==> src/rtl/alu_muldiv_unit.sv <==
// EX-stage ALU: registered single-cycle logic/arith/compare ops plus iterative
// shift-add multiply and restoring divide writing the architectural HI/LO pair.
module alu_muldiv_unit #(
    parameter int WIDTH = 32,
    parameter int CNT_W = $clog2(WIDTH) + 1
) (
    input  logic             clk,
    input  logic             rst,
    input  logic             in_valid,
    output logic             in_ready,
    input  logic [3:0]       alu_op,
    input  logic [WIDTH-1:0] A,
    input  logic [WIDTH-1:0] B,
    output logic             out_valid,
    output logic [WIDTH-1:0] alu_out,
    output logic             carry_out,
    output logic             overflow,
    output logic             zero,
    output logic [WIDTH-1:0] hi_out,
    output logic [WIDTH-1:0] lo_out
);

    localparam logic [3:0] OP_AND  = 4'b0000;
    localparam logic [3:0] OP_OR   = 4'b0001;
    localparam logic [3:0] OP_ADD  = 4'b0010;
    localparam logic [3:0] OP_SUB  = 4'b0110;
    localparam logic [3:0] OP_SLT  = 4'b0111;
    localparam logic [3:0] OP_SLTU = 4'b1000;
    localparam logic [3:0] OP_MULT = 4'b1001;
    localparam logic [3:0] OP_MULTU= 4'b1010;
    localparam logic [3:0] OP_DIV  = 4'b1011;
    localparam logic [3:0] OP_DIVU = 4'b1100;
    localparam logic [3:0] OP_MFHI = 4'b1101;
    localparam logic [3:0] OP_MFLO = 4'b1110;

    typedef enum logic [1:0] {IDLE, BUSY, FIX} state_t;

    state_t state, next_state;

    logic               accept, is_muldiv, signed_op, div_op, sub_op;
    logic [WIDTH-1:0]   b_eff;
    logic [WIDTH:0]     sum_ext;
    logic               add_ovf;
    logic [WIDTH-1:0]   sc_result;
    logic               sc_carry, sc_ovf;
    logic               a_neg, b_neg;
    logic [WIDTH-1:0]   a_mag, b_mag;

    logic [WIDTH-1:0]   acc_hi, acc_lo, m_reg, a_raw;
    logic [CNT_W-1:0]   count;
    logic               is_div, neg_lo, neg_hi, div_zero;

    logic [WIDTH:0]     mul_sum;
    logic [WIDTH:0]     div_shifted;
    logic               div_ge;
    logic [WIDTH-1:0]   div_diff;
    logic [2*WIDTH-1:0] prod_raw, prod_fix;
    logic [WIDTH-1:0]   fix_hi, fix_lo;

    assign accept    = in_valid && in_ready;
    assign is_muldiv = (alu_op == OP_MULT) || (alu_op == OP_MULTU) ||
                       (alu_op == OP_DIV)  || (alu_op == OP_DIVU);
    assign signed_op = (alu_op == OP_MULT) || (alu_op == OP_DIV);
    assign div_op    = (alu_op == OP_DIV)  || (alu_op == OP_DIVU);

    // SUB reuses the adder as A + ~B + 1 so carry_out reads as not-borrow
    assign sub_op  = (alu_op == OP_SUB);
    assign b_eff   = sub_op ? ~B : B;
    assign sum_ext = {1'b0, A} + {1'b0, b_eff} + {{WIDTH{1'b0}}, sub_op};
    assign add_ovf = (A[WIDTH-1] == b_eff[WIDTH-1]) && (sum_ext[WIDTH-1] != A[WIDTH-1]);

    always_comb begin
        sc_result = '0;
        sc_carry  = 1'b0;
        sc_ovf    = 1'b0;
        case (alu_op)
            OP_AND:  sc_result = A & B;
            OP_OR:   sc_result = A | B;
            OP_ADD, OP_SUB: begin
                sc_result = sum_ext[WIDTH-1:0];
                sc_carry  = sum_ext[WIDTH];
                sc_ovf    = add_ovf;
            end
            OP_SLT:  sc_result = {{(WIDTH-1){1'b0}}, ($signed(A) < $signed(B))};
            OP_SLTU: sc_result = {{(WIDTH-1){1'b0}}, (A < B)};
            OP_MFHI: sc_result = hi_out;
            OP_MFLO: sc_result = lo_out;
            default: sc_result = '0;
        endcase
    end

    // Signed mul/div run on magnitudes; signs are reapplied in FIX
    assign a_neg = signed_op && A[WIDTH-1];
    assign b_neg = signed_op && B[WIDTH-1];
    assign a_mag = a_neg ? -A : A;
    assign b_mag = b_neg ? -B : B;

    assign mul_sum     = {1'b0, acc_hi} + {1'b0, m_reg & {WIDTH{acc_lo[0]}}};
    assign div_shifted = {acc_hi, acc_lo[WIDTH-1]};
    assign div_ge      = div_shifted >= {1'b0, m_reg};
    assign div_diff    = div_shifted[WIDTH-1:0] - m_reg;

    assign prod_raw = {acc_hi, acc_lo};
    assign prod_fix = neg_lo ? -prod_raw : prod_raw;

    always_comb begin
        fix_hi = prod_fix[2*WIDTH-1:WIDTH];
        fix_lo = prod_fix[WIDTH-1:0];
        if (is_div) begin
            fix_lo = div_zero ? '1 : (neg_lo ? -acc_lo : acc_lo);
            fix_hi = div_zero ? a_raw : (neg_hi ? -acc_hi : acc_hi);
        end
    end

    always_ff @(posedge clk) begin
        if (rst) state <= IDLE;
        else     state <= next_state;
    end

    always_comb begin
        next_state = state;
        case (state)
            IDLE:    if (in_valid && is_muldiv) next_state = BUSY;
            BUSY:    if (count == CNT_W'(1)) next_state = FIX;
            FIX:     next_state = IDLE;
            default: next_state = IDLE;
        endcase
    end

    always_comb begin
        in_ready = (state == IDLE);
    end

    always_ff @(posedge clk) begin
        if (rst) begin
            out_valid <= 1'b0;
            alu_out   <= '0;
            carry_out <= 1'b0;
            overflow  <= 1'b0;
            zero      <= 1'b1;
            hi_out    <= '0;
            lo_out    <= '0;
            acc_hi    <= '0;
            acc_lo    <= '0;
            m_reg     <= '0;
            a_raw     <= '0;
            count     <= '0;
            is_div    <= 1'b0;
            neg_lo    <= 1'b0;
            neg_hi    <= 1'b0;
            div_zero  <= 1'b0;
        end else begin
            out_valid <= 1'b0;
            case (state)
                IDLE: begin
                    if (accept && is_muldiv) begin
                        acc_hi   <= '0;
                        acc_lo   <= a_mag;
                        m_reg    <= b_mag;
                        a_raw    <= A;
                        count    <= CNT_W'(WIDTH);
                        is_div   <= div_op;
                        neg_lo   <= a_neg ^ b_neg;
                        neg_hi   <= div_op ? a_neg : (a_neg ^ b_neg);
                        div_zero <= div_op && (B == '0);
                    end else if (accept) begin
                        alu_out   <= sc_result;
                        carry_out <= sc_carry;
                        overflow  <= sc_ovf;
                        zero      <= (sc_result == '0);
                        out_valid <= 1'b1;
                    end
                end
                BUSY: begin
                    count <= count - CNT_W'(1);
                    if (is_div) begin
                        acc_hi <= div_ge ? div_diff : div_shifted[WIDTH-1:0];
                        acc_lo <= {acc_lo[WIDTH-2:0], div_ge};
                    end else begin
                        acc_hi <= mul_sum[WIDTH:1];
                        acc_lo <= {mul_sum[0], acc_lo[WIDTH-1:1]};
                    end
                end
                FIX: begin
                    hi_out    <= fix_hi;
                    lo_out    <= fix_lo;
                    alu_out   <= fix_lo;
                    carry_out <= 1'b0;
                    overflow  <= 1'b0;
                    zero      <= (fix_lo == '0);
                    out_valid <= 1'b1;
                end
                default: ;
            endcase
        end
    end

endmodule

==> config.mk <==
export PLATFORM = ihp-sg13g2
export DESIGN_NAME = alu_muldiv_unit
export DESIGN_NICKNAME = d
export VERILOG_FILES = /design/src/rtl/alu_muldiv_unit.sv
export SDC_FILE = /design/constraint.sdc
export NUM_CORES = 1
export LEC_CHECK = 0
export BUFFER_PORTS_ARGS = -buffer_cell sg13g2_buf_2
export CAP_MARGIN = 20
export CORE_MARGIN = 22
export CORE_UTILIZATION = 50
export CTS_CLUSTER_DIAMETER = 50
export CTS_CLUSTER_SIZE = 6
export DETAILED_ROUTE_END_ITERATION = 16
export GPL_TIMING_DRIVEN = 0
export PLACE_DENSITY = 0.69
export RECOVER_POWER = 100
export REMOVE_ABC_BUFFERS = 1
export SLEW_MARGIN = 10
export SYNTH_ARGS = -nofsm -noshare
export SYNTH_HDL_FRONTEND = slang
export SYNTH_SLANG_ARGS = --single-unit
export TNS_END_PERCENT = 30
==> constraint.sdc <==
create_clock -name clk -period 11.55 [get_ports clk]
set_clock_uncertainty 0.1 [all_clocks]
set_input_delay 1.7325 -clock clk [delete_from_list [all_inputs] [get_ports clk]]
set_output_delay 1.7325 -clock clk [all_outputs]
set_load 0.05 [all_outputs]
Word-level counts from Yosys, hierarchy flattened
Index checks and enable logic that the tools add are counted.

Output and inout bits: 101. Logic and storage cells: 121. Register bits: 240.

Bitwise operators: 5. Reduce and logical (&&, ||, !) cells: 24. Eq/ne operators: 21. Mux-type cells: 41. $lt $le $gt $ge: 3. Add/subtract/negate cells: 10.

Operator list (count): 32-bit 2-to-1 mux (16); 32-bit case mux with 7 select lines (1); 32-bit case mux with 2 select lines (3); 32-bit negation (4); 32-bit logical NOT (3); 32-bit by 32-bit adder with 33-bit output (2); 32-bit AND (2); 32-bit less-than comparator (2); 64-bit 2-to-1 mux (1); 64-bit negation (1); 33-bit by 1-bit adder with 33-bit output (1); 33-bit by 32-bit >= comparator with 1-bit output (1); 32-bit NOT (1); 32-bit bitwise OR (1); 32-bit subtractor (1); 4-bit == test, second input constant (7); 6-bit case mux with 2 select lines (1); 1-bit 2-to-1 mux (11); 4-bit by 3-bit == test with 1-bit output, second input constant (2); 1-bit case mux with 2 select lines (4); 1-bit logical AND (7); 6-bit by 1-bit == test with 1-bit output, second input constant (1); 6-bit 2-to-1 mux (1); 2-bit by 1-bit inequality test with 1-bit output, second input constant (3); other kinds (18) (27).

Logic depth before layout (Yosys ltp)
Depth after elaboration: 10. Gate-level depth with buffers: 29.

Worst setup path after synthesis
OpenSTA, ideal clock, no wires.

Kind: input port to flip-flop. Start point: input alu_op[2]. End point: register zero. Setup time: 0.127 ns. Path buffers: 7. Setup slack: 6.594 ns. Cell stages on the path: 27. Arrival: 4.729 ns. Cells stage by stage: buf_8 nor2b_2 buf_4 buf_8 a221oi_1 nor3_1 a21oi_2 o21ai_1 nand3_1 buf_4 a221oi_1 buf_2 nor3_2 o21ai_1 a21o_1 buf_8 nor3_1 or4_1 buf_4 a221oi_1 a22oi_1 nor4_2 xor2_1 o21ai_1 or4_1 or4_1 o21ai_1.

Longest elaborated chain between the ends: 9.

Ends and longest elaborated chain: start, declared (line 11) `input logic [3:0] alu_op,`; 4-bit by 3-bit == test with 1-bit output (line 67, 76); 32-bit 2-to-1 mux (line 68) `assign b_eff = sub_op ? ~B : B;`; 32-bit by 32-bit adder with 33-bit output (line 69) `assign sum_ext = {1'b0, A} + {1'b0, b_eff} + {{WIDTH{1'b0}}, sub_op};`; 33-bit by 1-bit adder with 33-bit output (line 69); 32-bit case mux with 7 select lines (line 76) `case (alu_op)`; 32-bit logical NOT (line 170) `zero <= (sc_result == '0);`; 1-bit 2-to-1 mux (line 166) `end else if (accept) begin`; 1-bit 2-to-1 mux (line 156) `if (accept && is_muldiv) begin`; 1-bit case mux with 2 select lines (line 154) `case (state)`; end signal, assigned (line 170); end signal, assigned (line 190) `zero <= (fix_lo == '0);`; end, declared (line 18) `output logic zero,`.

Parallel ways exist; a longest one is shown, timed or not. The select of a mux whose other input is x is not followed. A chain may end at the register's enable or synchronous reset.

Final worst setup path
Start point: input alu_op[0]. End point: register zero.

Same word-level chain as after synthesis.

==> impl_metrics.yaml <==
outcome:
  status: "finished, final reports clean"
critical_path:
  cp-end-kind: "register"
  cp_max_fo: 8
  crit_type: "in -> reg"
  ff2ff_setup_slack_ps: 6520
  reg2reg_from: "acc_hi[0]$_SDFFE_PP0P_"
  worst-r2r-cell-count: 26
  critPathArrivalTime_ps: 7120
  crit_path_start: "alu_op[0]"
  crit_path_start_kind: "primary input"
  reg2reg_to: "acc_hi[3]$_SDFFE_PP0P_"
  cp.required_ps: 11610
logic_synthesis:
  synth_ff_type: "dfrbpq_1"
  ys_ff_latch: 240
  synth.distinct_cells: 38
  syn_inst: 3660
  yosys_warnings: 1
  ys_seq_area_frac: 0.263
  avgSynthCellArea_um2: 12.2
  synth_area_um2: 44600
cts:
  cts_tree: "done"
  clock_path_buffers: 3
  cts.repair.resized: 0
  hold_buffers: 0
  clk_latency_ps: 290
  h-tree-depth: 3
  cts-root-buf: "buf_16"
  cts_made_buffers: 62
  cts_setup_buffers: 0
  clock_sinks: 240
  clk_pin_slew_worst_paths_ps: 20
floorplanning:
  die_h_um: 343
  ios: 172
  fp-row-count: 78
  core_um2: 88000
  taps: 0
  start_util: 0.507
  die_width_um: 343
  die_area_um2: 117000
worst_hold_path:
  min_from: "a_raw[28]$_SDFFE_PP0P_"
  hold_path_class: "reg -> reg"
  hold_path_end: "a_raw[28]$_SDFFE_PP0P_"
  min_path_cells: 2
pwr:
  power_density_nw_per_um2: 56.7
  leakage_nw: 2560
  totalPowerFinal_w: 0.00284
  vdd_ir_drop_max_uv: 1980
place:
  dp_hpwl_mm: 100
  port_buffers: 171
  finalWeightedCongestion: 0.527
  place_ws_ps: 4670
timing:
  setup_viol: 0
  max_freq_mhz: 142
  drv_fanout: 0
  rsz0062_at_grt: "false"
  max_slew.worst_pin.slew_ps: 655
  slew_violations: 0
  setup_tns_ps: 0
  finalCriticalPeriod_ps: 7060
  holdWs_ps: 192
  layout_setup_ws_ps: 4490
  slew_headroom: 0.739
  hold_violations: 0
  post-route-period-util: 0.612
final_layout:
  layout_commonest_cell: "buf_1"
  layout_common_cells: "558 x buf_1, 446 x nand2_1, 401 x nor2_1, 376 x o21ai_1, 324 x xnor2_1"
  utilization: 0.568
  drive_above_1_share: 0.0423
  n_antenna_cell: 0
  nNetsFinal: 4172
  syn_to_final_growth_pct: 12.1
global_routing:
  overflow: 0
  grt_pass1_vias: 25700
  grtUsageTotal: 0.134
  grt_pass1_wl_mm: 184
  grt_start_max_net_pins: 9
  grt_antenna_before_repair: 0
run:
  drv_cap: 0
drt:
  first_iter_violations: 2246
  ant_nets: 0
  dr.pass1.iters: 5
  dr_total_vias: 26800
  via_per_inst: 6.48
  wl_per_cell_um: 29.8
  drc: 0
  wl_mm: 123
cell families (layout without fill, tap and decap cells):
family / count (synthesis) / in the layout / synth area share
other cells: 1 / 240 / 0.000163
xor+xnor: 399 / 399 / 0.130
buf+inv: 622 / 857 / 0.112
flops: 240 / 240 / 0.263
simple gates: 1436 / 1436 / 0.271
compound gates: 927 / 927 / 0.210
mux: 35 / 35 / 0.0142
metal layers:
| metal | track usage | vias to the layer above | wire length, um |
|---|---|---|---|
| Metal5 | 0.000436 | - | 250 |
| Metal3 | 0.221 | 1178 | 56500 |
| Metal4 | 0.0104 | 26 | 9850 |
| Metal2 | 0.316 | 12500 | 56600 |
| Metal1 | - | 13100 | - |
synthesized netlist by cell type, types with 6 or more instances:
master	instances	area (um^2)
o21ai_1	376	3410
or3_1	12	152
nor3_1	121	1100
nand3b_1	22	279
buf_2	87	789
buf_1	345	2500
nor2b_1	42	381
a221oi_1	105	1520
inv_1	130	708
nor2_1	400	2900
nand4_1	31	337
nor3_2	6	98.0
nand2b_1	104	943
mux2_1	35	635
a21oi_1	287	2600
and3_1	13	165
and4_1	9	131
or2_1	34	308
buf_8	15	354
dfrbpq_1	240	11800
nand2_1	445	3230
buf_4	42	610
or4_1	22	319
a21o_1	50	635
xor2_1	75	1090
and2_1	58	526
xnor2_1	324	4700
nor4_1	39	425
a22oi_1	104	1130
nand3_1	67	608
where the power goes:
group / switching, W / internal (W)
clock: 0.000366 / 0.000871
sequential: 0.0000196 / 0.00116
combinational: 0.000266 / 0.000148
stage by stage:
stage / std cells / cell area [um^2]
floorplan: 3410 / 42100
detailed placement: 4037 / 47000
global placement: 3581 / 43700
CTS: 4134 / 50300
global route: 4134 / 50000
finish: 4134 / 50000
critical path, stage by stage:
cell and delay (ps):
buf_2 60, buf_1 210, buf_1 210, nand2b_1 180
buf_1 150, nor2_1 70, buf_1 150, buf_1 190
buf_1 260, buf_1 250, mux2_1 220, a21o_1 120
o21ai_1 100, nand3_1 210, a221oi_1 380, nor3_1 230
or3_1 180, a21oi_1 160, nor3_1 90, or4_1 260
a221oi_1 240, a22oi_1 130, nor4_1 380, xor2_1 210
o21ai_1 180, or4_1 260, or4_1 190, o21ai_1 100
area by class of cell:
cell class,instances,area [um^2]
multi-input combinational,2797,27800
fill,5270,38000
sequential,240,11800
clock buffer,72,3110
inverter,133,729
clock inverter,25,194
timing repair buffer,627,4680
tie,240,1740
worst max-delay path by stage:
| stage | end | slack [ps] |
|---|---|---|
| after floorplan | zero$_SDFFE_PP1P_ | 5720 |
| after global placement | zero$_SDFFE_PP1P_ | 4210 |
| after detailed placement | zero$_SDFFE_PP1P_ | 4670 |
| after CTS | zero$_SDFFE_PP1P_ | 4990 |
| after global routing | zero$_SDFFE_PP1P_ | 4360 |
| final | zero$_SDFFE_PP1P_ | 4490 |
No activity file was read; power rests on OpenSTA's default activity.
